--- config.mk ---
export PLATFORM = ihp-sg13g2
export DESIGN_NAME = ex_muldiv_unit
export DESIGN_NICKNAME = d
export VERILOG_FILES = /design/src/rtl/muldiv_pkg.sv /design/src/rtl/muldiv_sign_fixup.sv /design/src/rtl/ex_muldiv_unit.sv
export SDC_FILE = /design/constraint.sdc
export NUM_CORES = 1
export LEC_CHECK = 0
export BUFFER_PORTS_ARGS = -buffer_cell sg13g2_buf_2
export CORE_AREA = 22 22 321 324
export CTS_BUF_LIST = sg13g2_buf_4 sg13g2_buf_8 sg13g2_buf_16
export DETAILED_ROUTE_END_ITERATION = 10
export DIE_AREA = 0 0 343 346
export PLACE_DENSITY = 0.62
export SYNTH_ARGS = -nofsm -noshare
export SYNTH_HDL_FRONTEND = slang
export SYNTH_SLANG_ARGS = --single-unit
--- constraint.sdc ---
create_clock -name clk -period 5.4 [get_ports clk]
set_clock_uncertainty 0.1 [all_clocks]
set_input_delay 1.08 -clock clk [delete_from_list [all_inputs] [get_ports clk]]
set_output_delay 1.08 -clock clk [all_outputs]
set_load 0.03 [all_outputs]
--- src/rtl/muldiv_pkg.sv ---
// ============================================================================
//  muldiv_pkg
//  Shared types for the EX-stage iterative multiply/divide unit.
//  Rev 1.0
// ============================================================================
`default_nettype none

package muldiv_pkg;

    localparam int c_XLEN_MAX = 64;

    // Encoded to match the RV32M/RV64M funct3 field
    typedef enum logic [2:0] {
        MD_MUL    = 3'b000,
        MD_MULH   = 3'b001,
        MD_MULHSU = 3'b010,
        MD_MULHU  = 3'b011,
        MD_DIV    = 3'b100,
        MD_DIVU   = 3'b101,
        MD_REM    = 3'b110,
        MD_REMU   = 3'b111
    } mdop_t;

    typedef enum logic [1:0] {
        ST_IDLE = 2'd0,
        ST_CALC = 2'd1,
        ST_DONE = 2'd2
    } mdst_t;

    typedef struct packed {
        logic                  is_md;
        mdop_t                 mdop;
        logic [c_XLEN_MAX-1:0] opr_a;
        logic [c_XLEN_MAX-1:0] opr_b;
        logic [4:0]            rd;
    } ex_muldiv_in_t;

    typedef struct packed {
        logic                  busy;
        logic                  valid;
        logic [4:0]            rd;
        logic [c_XLEN_MAX-1:0] res;
    } ex_muldiv_out_t;

    function automatic logic op_is_div(input mdop_t op);
        return (op == MD_DIV) || (op == MD_DIVU) || (op == MD_REM) || (op == MD_REMU);
    endfunction

    function automatic logic op_a_signed(input mdop_t op);
        return (op == MD_MULH) || (op == MD_MULHSU) || (op == MD_DIV) || (op == MD_REM);
    endfunction

    function automatic logic op_b_signed(input mdop_t op);
        return (op == MD_MULH) || (op == MD_DIV) || (op == MD_REM);
    endfunction

endpackage

`default_nettype wire

--- src/rtl/muldiv_sign_fixup.sv ---
// ============================================================================
//  muldiv_sign_fixup
//  Operand magnitude extraction and final result negation for mul and div.
//  Rev 1.0
// ============================================================================
`default_nettype none

module muldiv_sign_fixup #(
    parameter int XLEN = 32
) (
    input  logic [XLEN-1:0]   i_opr_a,
    input  logic [XLEN-1:0]   i_opr_b,
    input  logic              i_a_signed,
    input  logic              i_b_signed,
    output logic [XLEN-1:0]   o_a_mag,
    output logic [XLEN-1:0]   o_b_mag,
    output logic              o_a_neg,
    output logic              o_b_neg,
    input  logic [2*XLEN-1:0] i_raw_res,
    input  logic              i_res_neg,
    output logic [2*XLEN-1:0] o_fix_res
);

    // The magnitude of the most negative value is exact as an unsigned XLEN value
    always_comb begin
        o_a_neg   = i_a_signed & i_opr_a[XLEN-1];
        o_b_neg   = i_b_signed & i_opr_b[XLEN-1];
        o_a_mag   = o_a_neg ? -i_opr_a : i_opr_a;
        o_b_mag   = o_b_neg ? -i_opr_b : i_opr_b;
        o_fix_res = i_res_neg ? -i_raw_res : i_raw_res;
    end

endmodule

`default_nettype wire

--- src/rtl/ex_muldiv_unit.sv ---
// ============================================================================
//  ex_muldiv_unit
//  Bit-serial RV32M/RV64M multiply/divide unit sitting beside the EX-stage ALU.
//  Rev 1.0
// ============================================================================
`default_nettype none

module ex_muldiv_unit
    import muldiv_pkg::*;
#(
    parameter int XLEN = 32
) (
    input  logic            clk,
    input  logic            rst,
    input  logic            flush,
    input  logic            in_valid,
    output logic            in_ready,
    input  mdop_t           mdop,
    input  logic [XLEN-1:0] opr_a,
    input  logic [XLEN-1:0] opr_b,
    input  logic [4:0]      rd_in,
    output logic            busy,
    output logic            out_valid,
    output logic [4:0]      rd_out,
    output logic [XLEN-1:0] res
);

    localparam int              CNT_W      = $clog2(XLEN) + 1;
    localparam logic [CNT_W-1:0] c_CNT_LAST = CNT_W'(XLEN - 1);
    localparam logic [XLEN-1:0] c_MIN      = {1'b1, {(XLEN-1){1'b0}}};

    mdst_t             r_state_q,    w_state_d;
    mdop_t             r_op_q,       w_op_d;
    logic [4:0]        r_rd_q,       w_rd_d;
    logic [XLEN-1:0]   r_b_q,        w_b_d;
    logic              r_sa_q,       w_sa_d;
    logic              r_sb_q,       w_sb_d;
    logic [CNT_W-1:0]  r_cnt_q,      w_cnt_d;
    logic [2*XLEN-1:0] r_prod_q,     w_prod_d;
    logic [XLEN-1:0]   r_rem_q,      w_rem_d;
    logic              r_spec_q,     w_spec_d;
    logic [XLEN-1:0]   r_spec_res_q, w_spec_res_d;
    logic [XLEN-1:0]   r_res_q,      w_res_d;
    logic [4:0]        r_rd_out_q,   w_rd_out_d;

    logic [XLEN-1:0]   w_a_mag, w_b_mag;
    logic              w_a_neg, w_b_neg;
    logic              w_div0, w_ovf;
    logic [XLEN-1:0]   w_spec_val;
    logic [XLEN:0]     w_mul_sum;
    logic [XLEN:0]     w_div_shift;
    logic              w_div_ge;
    logic [XLEN-1:0]   w_div_sub;
    logic [2*XLEN-1:0] w_raw, w_fix;
    logic              w_neg;
    logic [XLEN-1:0]   w_res_done;

    muldiv_sign_fixup #(.XLEN(XLEN)) u_sign_fixup (
        .i_opr_a    (opr_a),
        .i_opr_b    (opr_b),
        .i_a_signed (op_a_signed(mdop)),
        .i_b_signed (op_b_signed(mdop)),
        .o_a_mag    (w_a_mag),
        .o_b_mag    (w_b_mag),
        .o_a_neg    (w_a_neg),
        .o_b_neg    (w_b_neg),
        .i_raw_res  (w_raw),
        .i_res_neg  (w_neg),
        .o_fix_res  (w_fix)
    );

    always_comb begin
        w_div0     = op_is_div(mdop) && (opr_b == '0);
        w_ovf      = ((mdop == MD_DIV) || (mdop == MD_REM)) && (opr_a == c_MIN) && (opr_b == '1);
        w_spec_val = '0;
        if (w_div0) begin
            w_spec_val = ((mdop == MD_DIV) || (mdop == MD_DIVU)) ? '1 : opr_a;
        end else if (w_ovf) begin
            w_spec_val = (mdop == MD_DIV) ? c_MIN : '0;
        end
    end

    // The XLEN+1-bit partial remainder exists only as the shifted trial value;
    // the stored remainder is always below the divisor and fits XLEN bits.
    assign w_mul_sum   = {1'b0, r_prod_q[2*XLEN-1:XLEN]} + {1'b0, r_b_q};
    assign w_div_shift = {r_rem_q, r_prod_q[XLEN-1]};
    assign w_div_ge    = (w_div_shift >= {1'b0, r_b_q});
    assign w_div_sub   = w_div_shift[XLEN-1:0] - r_b_q;

    always_comb begin
        w_raw = r_prod_q;
        w_neg = r_sa_q ^ r_sb_q;
        case (r_op_q)
            MD_DIV, MD_DIVU: w_raw = {{XLEN{1'b0}}, r_prod_q[XLEN-1:0]};
            MD_REM, MD_REMU: begin
                w_raw = {{XLEN{1'b0}}, r_rem_q};
                w_neg = r_sa_q;
            end
            default: ;
        endcase
        w_res_done = w_fix[XLEN-1:0];
        if (r_spec_q) begin
            w_res_done = r_spec_res_q;
        end else if ((r_op_q == MD_MULH) || (r_op_q == MD_MULHSU) || (r_op_q == MD_MULHU)) begin
            w_res_done = w_fix[2*XLEN-1:XLEN];
        end
    end

    always_ff @(posedge clk or posedge rst) begin
        if (rst) begin
            r_state_q <= ST_IDLE;
        end else begin
            r_state_q <= w_state_d;
        end
    end

    always_comb begin
        w_state_d = r_state_q;
        if (flush) begin
            w_state_d = ST_IDLE;
        end else begin
            case (r_state_q)
                ST_IDLE: if (in_valid) w_state_d = (w_div0 || w_ovf) ? ST_DONE : ST_CALC;
                ST_CALC: if (r_cnt_q == c_CNT_LAST) w_state_d = ST_DONE;
                ST_DONE: w_state_d = ST_IDLE;
                default: w_state_d = ST_IDLE;
            endcase
        end
    end

    always_comb begin
        in_ready  = (r_state_q == ST_IDLE);
        busy      = ~in_ready;
        out_valid = (r_state_q == ST_DONE) && !flush;
        res       = (r_state_q == ST_DONE) ? w_res_done : r_res_q;
        rd_out    = (r_state_q == ST_DONE) ? r_rd_q : r_rd_out_q;
    end

    always_comb begin
        w_op_d       = r_op_q;
        w_rd_d       = r_rd_q;
        w_b_d        = r_b_q;
        w_sa_d       = r_sa_q;
        w_sb_d       = r_sb_q;
        w_cnt_d      = r_cnt_q;
        w_prod_d     = r_prod_q;
        w_rem_d      = r_rem_q;
        w_spec_d     = r_spec_q;
        w_spec_res_d = r_spec_res_q;
        w_res_d      = r_res_q;
        w_rd_out_d   = r_rd_out_q;
        case (r_state_q)
            ST_IDLE: begin
                if (in_valid && !flush) begin
                    w_op_d       = mdop;
                    w_rd_d       = rd_in;
                    w_b_d        = w_b_mag;
                    w_sa_d       = w_a_neg;
                    w_sb_d       = w_b_neg;
                    w_cnt_d      = '0;
                    w_prod_d     = {{XLEN{1'b0}}, w_a_mag};
                    w_rem_d      = '0;
                    w_spec_d     = w_div0 || w_ovf;
                    w_spec_res_d = w_spec_val;
                end
            end
            ST_CALC: begin
                w_cnt_d = r_cnt_q + 1'b1;
                if (op_is_div(r_op_q)) begin
                    // Low half shifts dividend bits out and quotient bits in
                    w_rem_d  = w_div_ge ? w_div_sub : w_div_shift[XLEN-1:0];
                    w_prod_d = {r_prod_q[2*XLEN-1:XLEN], r_prod_q[XLEN-2:0], w_div_ge};
                end else if (r_prod_q[0]) begin
                    w_prod_d = {w_mul_sum, r_prod_q[XLEN-1:1]};
                end else begin
                    w_prod_d = {1'b0, r_prod_q[2*XLEN-1:1]};
                end
            end
            ST_DONE: begin
                if (!flush) begin
                    w_res_d    = w_res_done;
                    w_rd_out_d = r_rd_q;
                end
            end
            default: ;
        endcase
    end

    always_ff @(posedge clk or posedge rst) begin
        if (rst) begin
            r_op_q       <= MD_MUL;
            r_rd_q       <= '0;
            r_b_q        <= '0;
            r_sa_q       <= 1'b0;
            r_sb_q       <= 1'b0;
            r_cnt_q      <= '0;
            r_prod_q     <= '0;
            r_rem_q      <= '0;
            r_spec_q     <= 1'b0;
            r_spec_res_q <= '0;
            r_res_q      <= '0;
            r_rd_out_q   <= '0;
        end else begin
            r_op_q       <= w_op_d;
            r_rd_q       <= w_rd_d;
            r_b_q        <= w_b_d;
            r_sa_q       <= w_sa_d;
            r_sb_q       <= w_sb_d;
            r_cnt_q      <= w_cnt_d;
            r_prod_q     <= w_prod_d;
            r_rem_q      <= w_rem_d;
            r_spec_q     <= w_spec_d;
            r_spec_res_q <= w_spec_res_d;
            r_res_q      <= w_res_d;
            r_rd_out_q   <= w_rd_out_d;
        end
    end

endmodule

`default_nettype wire

==> flow_summary_export.csv, run 1 <==
group,metric,value,unit
synthesis,seq_area_frac_synth,0.341,
setup_path,element_type_at_the_critical_path_end,"primary output",
sta,setup_viol,0,
synthesis,netlist_area,31000,sq um
cts,tritoncts,"built",
grt,via_count_of_the_first_global_routing_pass,15479,
cells_and_area,syn_to_final_growth,5.46,%
routing,drt_wl_total,73600,um
synthesis,synth_top_cell_by_area,"sg13g2_dfrbpq_1",
synthesis,synth_top_cell_area_share,0.341,
worst_hold_path,startpoint_of_the_lowest_slack_hold_path,"r_res_q[4]",
cts,postCtsSetupBuffers,0,
setup_path,required,4.22,ns
sta,period_minus_slack,4.95,ns
cells_and_area,antenna-diode-count,0,
synthesis,postSynthCellCount,2362,
routing,drc_errors,0,
sta,rsz_0062_raised_after_global_routing,"no",
power,powerDensity,208,nW/um^2
sta,timing.slew.headroom,0.709,
setup_path,timing.critical_path.buf_inv,4,
routing,drtAntennaViolNets,0,
sta,setup_tns,0,ns
cells_and_area,final_cells,2422,
synthesis,synth.top_cells.by_area,"sg13g2_dfrbpq_1 (34%), sg13g2_o21ai_1 (13%), sg13g2_nand2_1 (9.0%), sg13g2_xnor2_1 (7.7%), sg13g2_buf_1 (6.2%)",
die,core-area,89200,sq um
place,place.port_buffers,115,
synthesis,synth_comb_area_leader,"simple AND/OR/NAND/NOR gates",
synthesis,postSynthRegisterBits,216,
synthesis,number_of_unique_standard_cell_types_used_by_synthesis,35,
routing,drt_first_iter_violations,874,
grt,grtUsageTotal,0.0786,
synthesis,synth.top_cells.by_count,"sg13g2_o21ai_1 (440), sg13g2_nand2_1 (386), sg13g2_buf_1 (265)",
die,initial_utilization,0.348,
cts,cts.clk_slew.worst_paths,0.03,ns
cells_and_area,layout.nets,2499,
setup_path,crit_path_cell_trace,"and2_1 -> buf_1 -> buf_1 -> mux2_1 -> or4_1 -> or4_1 -> nor3_2 -> nand4_1 -> or3_1 -> buf_1 -> o21ai_1 -> a21oi_1 -> xnor2_1 -> o21ai_1 -> mux2_1 -> mux2_1 -> buf_2",
die,fp.dieArea,119000,sq um
grt,pin_count_of_the_biggest_net_entering_global_routing,9,
setup_path,critPathMaxStageDelay,0.30,ns
cts,resized_after_cts,0,
cts,post_cts_hold_buffer_count,0,
cells_and_area,final_layout_size_suffix_gt1_frac,0.0694,
synthesis,synth-compound-area-share,0.177,
die,rows,79,
run_status,outcome,"finished, final reports clean",
die,tap-cell-count,0,
power,power.total,6.78,mW
sta,fmaxAchievable,0.202,GHz
grt,grt_overflow_total,0,
die,design.portCount,116,
setup_path,startpoint_type,"register",
cts,cts.sink_count,216,
synthesis,synthMostInstantiatedCell,"sg13g2_o21ai_1",
setup_path,r2r-start,"r_b_q[0]",
cts,cts-root-buf,"sg13g2_buf_16",
setup_path,critPathLaunch,"r_op_q[2]",
setup_path,critPathMaxFanout,8,
cts,skew_pair_late_insertion_delay,0.26,ns
setup_path,timing.setup.critical_path_class,"reg -> out",
synthesis,synthMuxAreaShare,0.0445,
sta,drv_fanout,0,
sta,layout_worst_path_cycle_share,0.916,
synthesis,synth-xor-area-share,0.118,
die,die_h,346,um
worst_hold_path,timing.hold.worst.class,"reg -> reg",
place,final_hpwl_from_detailed_placement,60200,um
sta,slew_violations,0,
place,dpl_cells,2389,
routing,via_count,15816,
routing,first_pass_iters,5,
cts,cts_max_path_buffers,3,
sta,hold_viol_final,0,
cts,cts_inserted_buffers,32,
sta,tightest_slew,0.730,ns
routing,viasPerCell,6.53,
die,die_w,343,um
setup_path,crit_path_top_delay_cell,"sg13g2_nand4_1",
synthesis,synth-simple-area-share,0.231,
power,power.static_leakage,3670,nW
place,place.gp.congestion,0.516,
synthesis,dominantRegCellSynth,"sg13g2_dfrbpq_1",
setup_path,crit_family,"simple AND/OR/NAND/NOR gates",
power,worst_ir_drop_vdd,13000,uV
grt,wire_length_of_the_first_global_routing_pass,110000,um
synthesis,synth_nets,2438,
grt,grt_antenna_before_repair,0,
flow_run,cap_violations,0,
cells_and_area,layout.core_utilization,0.367,
synthesis,synthesis_warnings,1,
routing,wl_per_cell,30.4,um
cts,cts_htree_levels,2,
sta,hold_ws,0.181,ns
synthesis,synth.avg_cell_area,13.1,sq um
setup_path,cp.arrival,3.77,ns
==> layout make-up <==
| type | instances | area (sq um) |
|---|---|---|
| clock buffer | 33 | 1500 |
| fill | 5790 | 56500 |
| inverter | 69 | 376 |
| multi-input combinational | 1779 | 17700 |
| sequential | 216 | 10600 |
| timing repair buffer | 325 | 2570 |
==> cells in the final DEF (no fill, tap or decap), types with 3 or more instances in the layout <==
cell,count
sg13g2_a21o_1,17
sg13g2_a21oi_1,102
sg13g2_a221oi_1,12
sg13g2_a22oi_1,15
sg13g2_and2_1,30
sg13g2_and4_1,3
sg13g2_buf_1,210
sg13g2_buf_16,33
sg13g2_buf_2,115
sg13g2_dfrbpq_1,216
sg13g2_inv_1,69
sg13g2_mux2_1,76
sg13g2_nand2_1,386
sg13g2_nand2b_1,69
sg13g2_nand3_1,28
sg13g2_nand3b_1,12
sg13g2_nand4_1,23
sg13g2_nor2_1,178
sg13g2_nor2b_1,24
sg13g2_nor2b_2,5
sg13g2_nor3_1,46
sg13g2_nor3_2,4
sg13g2_nor4_1,7
sg13g2_nor4_2,8
sg13g2_o21ai_1,440
sg13g2_or2_1,27
sg13g2_or3_1,7
sg13g2_or4_1,5
sg13g2_xnor2_1,165
sg13g2_xor2_1,86
==> state kept, by name, indices dropped and copies added, names as in the netlist <==
name	flops
r_cnt_q	6
r_spec_q	1
r_sa_q	1
r_prod_q	64
r_rem_q	32
r_state_q	2
r_op_q	3
r_sb_q	1
r_b_q	32
r_rd_q	5
r_res_q	32
r_rd_out_q	5
r_spec_res_q	32
==> final timing paths <==
kind / end / cells past startpoint / slack, ns
hold reg to reg: r_res_q[4] / 2 / 0.18
setup / recovery: res[14] / 17 / 0.45
max in group asynchronous: r_prod_q[6] / 7 / 2.79
hold / removal: r_res_q[4] / 2 / 0.18
min in group asynchronous: r_spec_res_q[25] / 3 / 1.30
setup reg to reg: r_rem_q[3] / 18 / 1.70
==> metrics by stage <==
stage          setup WS [ns]  instance area, sq um
3_5_place_dp           0.802                 31200
3_3_place_gp           0.959                 31200
2_1_floorplan          0.355                 31000
4_1_cts                0.487                 32700
6_report               0.454                 32700
5_1_grt                0.229                 32700
==> tightest hold or removal path: stages (launching register included) <==
cell             delay [ns]
sg13g2_dfrbpq_1        0.17
sg13g2_nand2_1         0.04
sg13g2_o21ai_1         0.04
==> per-layer routing <==
metal | wire length [um] | share of wire | vias to the layer above | GRT usage
Metal1 | - | - | 8011 | -
Metal2 | 39300 | 0.53 | 7348 | 0.200
Metal3 | 31500 | 0.43 | 453 | 0.121
Metal4 | 2850 | 0.039 | 4 | 0.000318
Metal5 | 24 | 0.00033 | - | 0
==> logic make-up (layout without fill, tap and decap cells) <==
family,Yosys count,in the layout
mux,76,76
xor+xnor,251,251
flops,216,216
simple gates,865,865
compound gates,587,587
buf+inv,367,427
==> power breakdown <==
part	internal (mW)	switching, mW
sequential	2.61	0.372
clock	0.889	0.506
combinational	0.987	1.42
total	4.48	2.30
(Power assumes the default switching activity.)
==> run 2: changes to the inputs <==
ABC_AREA = 1   (was default)
CORE_AREA = 22 22 318 321   (was 22 22 321 324)
CTS_CLUSTER_DIAMETER = 120   (was default)
DIE_AREA = 0 0 340 343   (was 0 0 343 346)
==> flow_summary_export.csv, run 2 <==
group,metric,value,unit
setup_path,timing.rr.end,"r_res_q[29]",
power,worst_ir_drop_vdd,6280,uV
cells_and_area,syn_to_final_growth,8.79,%
die,fp.dieArea,117000,sq um
cts,skew_pair_late_insertion_delay,0.26,ns
routing,drtAntennaViolNets,0,
cts,tritoncts,"built",
worst_hold_path,hold-path-cell-count,2,
synthesis,synthMostInstantiatedCell,"sg13g2_nand2_1",
run_status,outcome,"finished, final reports clean",
sta,timing.slew.headroom,0.709,
setup_path,critPathMaxFanout,8,
routing,metal2_length,40600,um
cells_and_area,final_cell_mix,"sg13g2_nand2_1 (495), sg13g2_o21ai_1 (300), sg13g2_inv_1 (298)",
routing,drt_first_iter_violations,1268,
sta,layout_worst_path_cycle_share,0.959,
place,final_hpwl_from_detailed_placement,68500,um
grt,via_count_of_the_first_global_routing_pass,16781,
synthesis,number_of_unique_standard_cell_types_used_by_synthesis,33,
setup_path,critPathMaxStageDelay,0.22,ns
worst_hold_path,timing.hold.worst.class,"reg -> reg",
sta,setup_viol,0,
cells_and_area,flip_flop_count_of_the_largest_register_all_copies_and_words_added,64,
routing,wl_per_cell,30.1,um
routing,first_pass_iters,5,
setup_path,ff2ff_setup_slack,1.52,ns
grt,grtUsageTotal,0.0888,
synthesis,synth_top_cell_area_share,0.349,
cts,cts.clk_slew.worst_paths,0.03,ns
place,place.gp.congestion,0.549,
synthesis,synth.top_cells.by_count,"sg13g2_nand2_1 (495), sg13g2_o21ai_1 (300), sg13g2_inv_1 (297)",
worst_hold_path,startpoint_of_the_lowest_slack_hold_path,"r_cnt_q[4]",
cts,cts.sink_count,216,
power,powerDensity,232,nW/um^2
grt,grt_antenna_before_repair,0,
power,power.static_leakage,3510,nW
cells_and_area,layout.nets,2801,
sta,setup_tns,0,ns
cells_and_area,layout_commonest_cell,"sg13g2_nand2_1",
setup_path,timing.setup.critical_path_class,"reg -> out",
synthesis,synthesis_warnings,1,
cts,cts-root-buf,"sg13g2_buf_16",
place,place.port_buffers,115,
grt,pin_count_of_the_biggest_net_entering_global_routing,9,
setup_path,r2r-start,"r_op_q[2]",
synthesis,dominantRegCellSynth,"sg13g2_dfrbpq_1",
sta,drv_fanout,0,
cts,cts_max_path_buffers,3,
setup_path,crit_path_top_delay_cell,"sg13g2_dfrbpq_2",
synthesis,netlist_area,30300,sq um
die,rows,78,
setup_path,element_type_at_the_critical_path_end,"primary output",
routing,drt_wl_total,82000,um
routing,via_count,17697,
synthesis,synth_top_cell_by_area,"sg13g2_dfrbpq_1",
sta,tightest_slew,0.730,ns
synthesis,seq_area_frac_synth,0.349,
synthesis,postSynthRegisterBits,216,
die,die_h,343,um
setup_path,ff2ff_path_depth,33,
die,core-area,87200,sq um
routing,drc_errors,0,
die,design.portCount,116,
cts,cts_htree_levels,2,
cts,post_cts_hold_buffer_count,0,
cells_and_area,antenna-diode-count,0,
setup_path,cp.arrival,4.00,ns
flow_run,cap_violations,0,
worst_hold_path,hold_end,"r_cnt_q[4]",
setup_path,required,4.22,ns
grt,wire_length_of_the_first_global_routing_pass,120000,um
sta,slew_violations,0,
die,initial_utilization,0.348,
die,tap-cell-count,0,
routing,metal3RoutedLength,36600,um
sta,fmaxAchievable,0.193,GHz
synthesis,synth_nets,2632,
routing,route.metal4.wl,4910,um
grt,grt_overflow_total,0,
routing,viasPerCell,6.49,
die,die_w,340,um
cts,cts_inserted_buffers,33,
cells_and_area,layout.core_utilization,0.378,
sta,period_minus_slack,5.18,ns
synthesis,synth.top_cells.by_area,"sg13g2_dfrbpq_1 (35%), sg13g2_nand2_1 (12%), sg13g2_o21ai_1 (9.0%), sg13g2_a21oi_1 (7.8%), sg13g2_inv_1 (5.3%)",
synthesis,synth.avg_cell_area,11.9,sq um
setup_path,startpoint_type,"register",
power,power.total,7.64,mW
synthesis,postSynthCellCount,2556,
routing,routed.top_layer,"Metal5",
sta,hold_ws,0.187,ns
sta,hold_viol_final,0,
cells_and_area,largest_register,"r_prod_q",
cells_and_area,final_layout_size_suffix_gt1_frac,0.0832,
cells_and_area,fillerInstances,5777,
==> run 2: cell count changes after synthesis, moves of 27 or more <==
cell	delta
sg13g2_a21oi_1	+159
sg13g2_buf_1	-76
sg13g2_inv_1	+228
sg13g2_mux2_1	-76
sg13g2_nand2_1	+109
sg13g2_nand3_1	+137
sg13g2_nand3b_1	+30
sg13g2_nor2_1	+34
sg13g2_nor3_1	-29
sg13g2_o21ai_1	-140
sg13g2_or2_1	-27
sg13g2_xnor2_1	-111
sg13g2_xor2_1	-56
==> run 2: power breakdown <==
group / internal (mW) / switching [mW]
Clock: 0.905 / 0.500
Sequential: 2.84 / 0.401
Combinational: 1.02 / 1.98
==> run 2: cell type report <==
cell class | count | area (sq um) | share of cell area
clock buffers | 34 | 1520 | 0.0461
clock inverters | 3 | 20.0 | 0.000606
inverters | 304 | 1670 | 0.0508
multi-input cells | 1832 | 16500 | 0.499
flip-flops and latches | 216 | 10600 | 0.321
repair buffers | 338 | 2700 | 0.0820
==> run 2: how the worst max path moves through the flow <==
stage	startpoint	end	slack [ns]
detailed placement	r_op_q[2]	res[31]	0.35
CTS	r_op_q[2]	res[31]	0.05
floorplan	rst	r_b_q[0]	0.35
global route	r_op_q[2]	res[29]	-0.08
finish	r_op_q[2]	res[31]	0.22
global placement	r_op_q[2]	res[31]	0.52
==> run 2: cell families (layout without fill, tap and decap cells) <==
kind of cell    after synthesis  count (layout)  synth area share
simple gates               1095            1095             0.297
compound gates              653             653             0.206
buf+inv                     508             679             0.108
flops                       216             216             0.349
xor+xnor                     84              84            0.0402
==> run 2: repair_timing <==
| item | CTS | global route |
|---|---|---|
| setup endpoints to repair | 0 | 32 |
| setup buffers | 0 | 23 |
| gates resized for setup | 0 | 7 |
==> run 2: worst max-delay path: cells and delay by family, from the launching register on <==
kind            cells  cell delay, ns
buf+inv             5            0.52
flops               1            0.22
compound gates      2            0.19
simple gates       28            2.82
==> run 2: metal layers <==
layer	vias to the layer above	track usage
Metal4	6	0.00443
Metal3	657	0.142
Metal1	8825	-
Metal2	8209	0.218
Metal5	-	0
==> run 2: per-stage QoR <==
stage,setup slack [ns],cells,area (sq um)
2_1_floorplan,0.355,2556,30300
3_3_place_gp,0.518,2667,31200
3_5_place_dp,0.355,2667,31200
4_1_cts,0.0482,2704,32700
5_1_grt,-0.0838,2727,33000
6_report,0.221,2727,33000
==> run 3: changes to the inputs <==
SYNTH_HIERARCHICAL = 1   (was default)
==> flow_summary_export.csv, run 3 <==
group,metric,value,unit
worst_hold_path,startpoint_of_the_lowest_slack_hold_path,"r_spec_res_q[24]",
setup_path,startpoint_type,"register",
routing,drt_wl_total,74300,um
routing,metal2_length,38000,um
routing,drt_first_iter_violations,1027,
place,post-place-ws,0.650,ns
cells_and_area,antenna-diode-count,0,
die,design.portCount,116,
cells_and_area,final_cell_mix,"sg13g2_nand2_1 (432), sg13g2_o21ai_1 (357), sg13g2_inv_1 (291)",
sta,drv_fanout,0,
synthesis,number_of_unique_standard_cell_types_used_by_synthesis,37,
worst_hold_path,hold_end,"r_spec_res_q[24]",
synthesis,netlist_area,30400,sq um
flow_run,cap_violations,0,
grt,grt_antenna_before_repair,0,
routing,drc_errors,0,
die,core-area,87200,sq um
cells_and_area,stdcell_area,33000,sq um
sta,fmaxAchievable,0.204,GHz
grt,pin_count_of_the_biggest_net_entering_global_routing,9,
cts,cts.clk_slew.worst_paths,0.03,ns
setup_path,critPathMaxFanout,8,
cts,skew_pair_late_insertion_delay,0.26,ns
die,die_w,340,um
sta,setup_tns,0,ns
grt,wire_length_of_the_first_global_routing_pass,114000,um
synthesis,dominantRegCellSynth,"sg13g2_dfrbpq_1",
cts,cts_max_path_buffers,3,
synthesis,seq_area_frac_synth,0.349,
setup_path,timing.rr.end,"r_rem_q[28]",
synthesis,postSynthCellCount,2485,
cts,cts.sink_count,216,
cells_and_area,layout.nets,2757,
power,powerDensity,271,nW/um^2
sta,hold_ws,0.191,ns
cts,cts_inserted_buffers,32,
sta,period_minus_slack,4.90,ns
cells_and_area,fillerInstances,5747,
die,initial_utilization,0.348,
sta,setup_ws,0.497,ns
die,fp.dieArea,117000,sq um
routing,viasPerCell,6.33,
cells_and_area,final_cells,2680,
cts,cts-root-buf,"sg13g2_buf_16",
power,worst_ir_drop_vdd,6570,uV
grt,grt_overflow_total,0,
power,power.total,8.93,mW
cells_and_area,flip_flop_count_of_the_largest_register_all_copies_and_words_added,64,
sta,hold_viol_final,0,
grt,grtUsageTotal,0.0811,
cts,cts_htree_levels,2,
synthesis,synthesis_warnings,4,
run_status,outcome,"finished, final reports clean",
place,final_hpwl_from_detailed_placement,61900,um
grt,via_count_of_the_first_global_routing_pass,16963,
setup_path,ff2ff_setup_slack,1.71,ns
place,place.gp.congestion,0.522,
sta,timing.slew.headroom,0.687,
routing,route.metal4.wl,3260,um
place,post_dp_cell_area,31400,sq um
cts,tritoncts,"built",
setup_path,cp.arrival,3.72,ns
die,rows,78,
cells_and_area,layout.core_utilization,0.378,
sta,tightest_slew,0.784,ns
synthesis,synth_nets,2561,
setup_path,timing.setup.critical_path_class,"reg -> out",
routing,metal3RoutedLength,33000,um
synthesis,synth.avg_cell_area,12.2,sq um
cells_and_area,syn_to_final_growth,8.60,%
sta,rsz_0062_raised_after_global_routing,"no",
cells_and_area,multiInputGateArea,16700,sq um
cells_and_area,final_layout_size_suffix_gt1_frac,0.0918,
setup_path,element_type_at_the_critical_path_end,"primary output",
place,place.port_buffers,115,
routing,drtAntennaViolNets,0,
cells_and_area,register_area,10600,sq um
synthesis,synth.top_cells.by_area,"sg13g2_dfrbpq_1 (35%), sg13g2_o21ai_1 (11%), sg13g2_nand2_1 (10%), sg13g2_a21oi_1 (6.9%), sg13g2_xnor2_1 (6.2%)",
cts,resized_after_cts,0,
setup_path,r2r-start,"r_prod_q[31]",
setup_path,ff2ff_path_depth,41,
die,tap-cell-count,0,
sta,slew_violations,0,
synthesis,synth_top_cell_area_share,0.349,
routing,first_pass_iters,5,
routing,via_count,16966,
cts,post_cts_hold_buffer_count,0,
synthesis,synth.top_cells.by_count,"sg13g2_nand2_1 (432), sg13g2_o21ai_1 (357), sg13g2_inv_1 (291)",
synthesis,synth_top_cell_by_area,"sg13g2_dfrbpq_1",
synthesis,synthMostInstantiatedCell,"sg13g2_nand2_1",
worst_hold_path,timing.hold.worst.class,"reg -> reg",
setup_path,required,4.22,ns
power,power.static_leakage,3520,nW
cells_and_area,layout_commonest_cell,"sg13g2_nand2_1",
place,dpl_cells,2644,
sta,layout_worst_path_cycle_share,0.908,
routing,wl_per_cell,27.7,um
worst_hold_path,hold-path-cell-count,2,
die,die_h,343,um
sta,setup_viol,0,
synthesis,postSynthRegisterBits,216,
cells_and_area,largest_register,"r_prod_q",
## run 3: changes by cell type after synthesis, sizes merged, moves of 32 or more
cell / change
nand3: -93
xnor2: +75
o21ai: +57
buf: -51
nand3b: -37
a21oi: -32
## run 3: report_power, final
group	internal, mW	switching [mW]
clock	0.889	0.491
sequential	2.97	0.336
combinational	1.48	2.77
## run 3: final cells by class
class,instances,area share
clock buffer,33,0.0454
sequential,216,0.321
inverter,301,0.0502
timing repair buffer,315,0.0762
multi-input combinational,1815,0.507
## run 3: kinds of logic (layout without fill, tap and decap cells)
logic type,after synthesis,after routing,synth area share
muxes,14,14,0.00837
DFF,216,216,0.349
and+or+nand+nor,978,978,0.262
AOI/OAI and AO/OA,659,659,0.202
xor gates and xnor gates,164,164,0.0784
buffers and inverters,454,649,0.101
## run 3: timing repair
action	4_1_cts	5_1_grt
setup buffers	0	3
hold endpoints to repair	0	0
endpoints found under the setup margin	0	7
## run 3: critical path, stage by stage (launching register included)
cell,delay [ns]
sg13g2_dfrbpq_1,0.21
sg13g2_nand2_1,0.10
sg13g2_buf_1,0.17
sg13g2_buf_1,0.19
sg13g2_a21oi_1,0.15
sg13g2_nor2_2,0.10
sg13g2_nand4_1,0.21
sg13g2_nor3_2,0.18
sg13g2_nand4_1,0.15
sg13g2_buf_2,0.11
sg13g2_nor3_2,0.14
sg13g2_nand4_1,0.24
sg13g2_nor3_2,0.17
sg13g2_nand4_1,0.34
sg13g2_nor3_2,0.17
sg13g2_buf_8,0.12
sg13g2_nand3_1,0.09
sg13g2_nand2_1,0.06
sg13g2_nand2_1,0.05
sg13g2_nand2_1,0.05
sg13g2_a21oi_1,0.07
sg13g2_o21ai_1,0.06
sg13g2_o21ai_1,0.11
sg13g2_o21ai_1,0.11
sg13g2_buf_2,0.14
## run 3: worst max path at each step
stage,slack [ns],from,cells after the start,end
floorplan,0.35,rst,1,r_b_q[0]
global placement,0.88,r_op_q[2],22,res[25]
detailed placement,0.65,r_op_q[2],22,res[25]
CTS,0.34,r_op_q[2],22,res[25]
global route,0.13,r_op_q[2],23,res[28]
finish,0.50,r_op_q[2],24,res[25]
## run 3: routing by layer
layer	up-vias	share of wire	global-route usage
Metal4	6	0.044	0.00253
Metal3	436	0.44	0.131
Metal1	8623	-	-
Metal2	7901	0.51	0.198
Metal5	-	0.00038	0
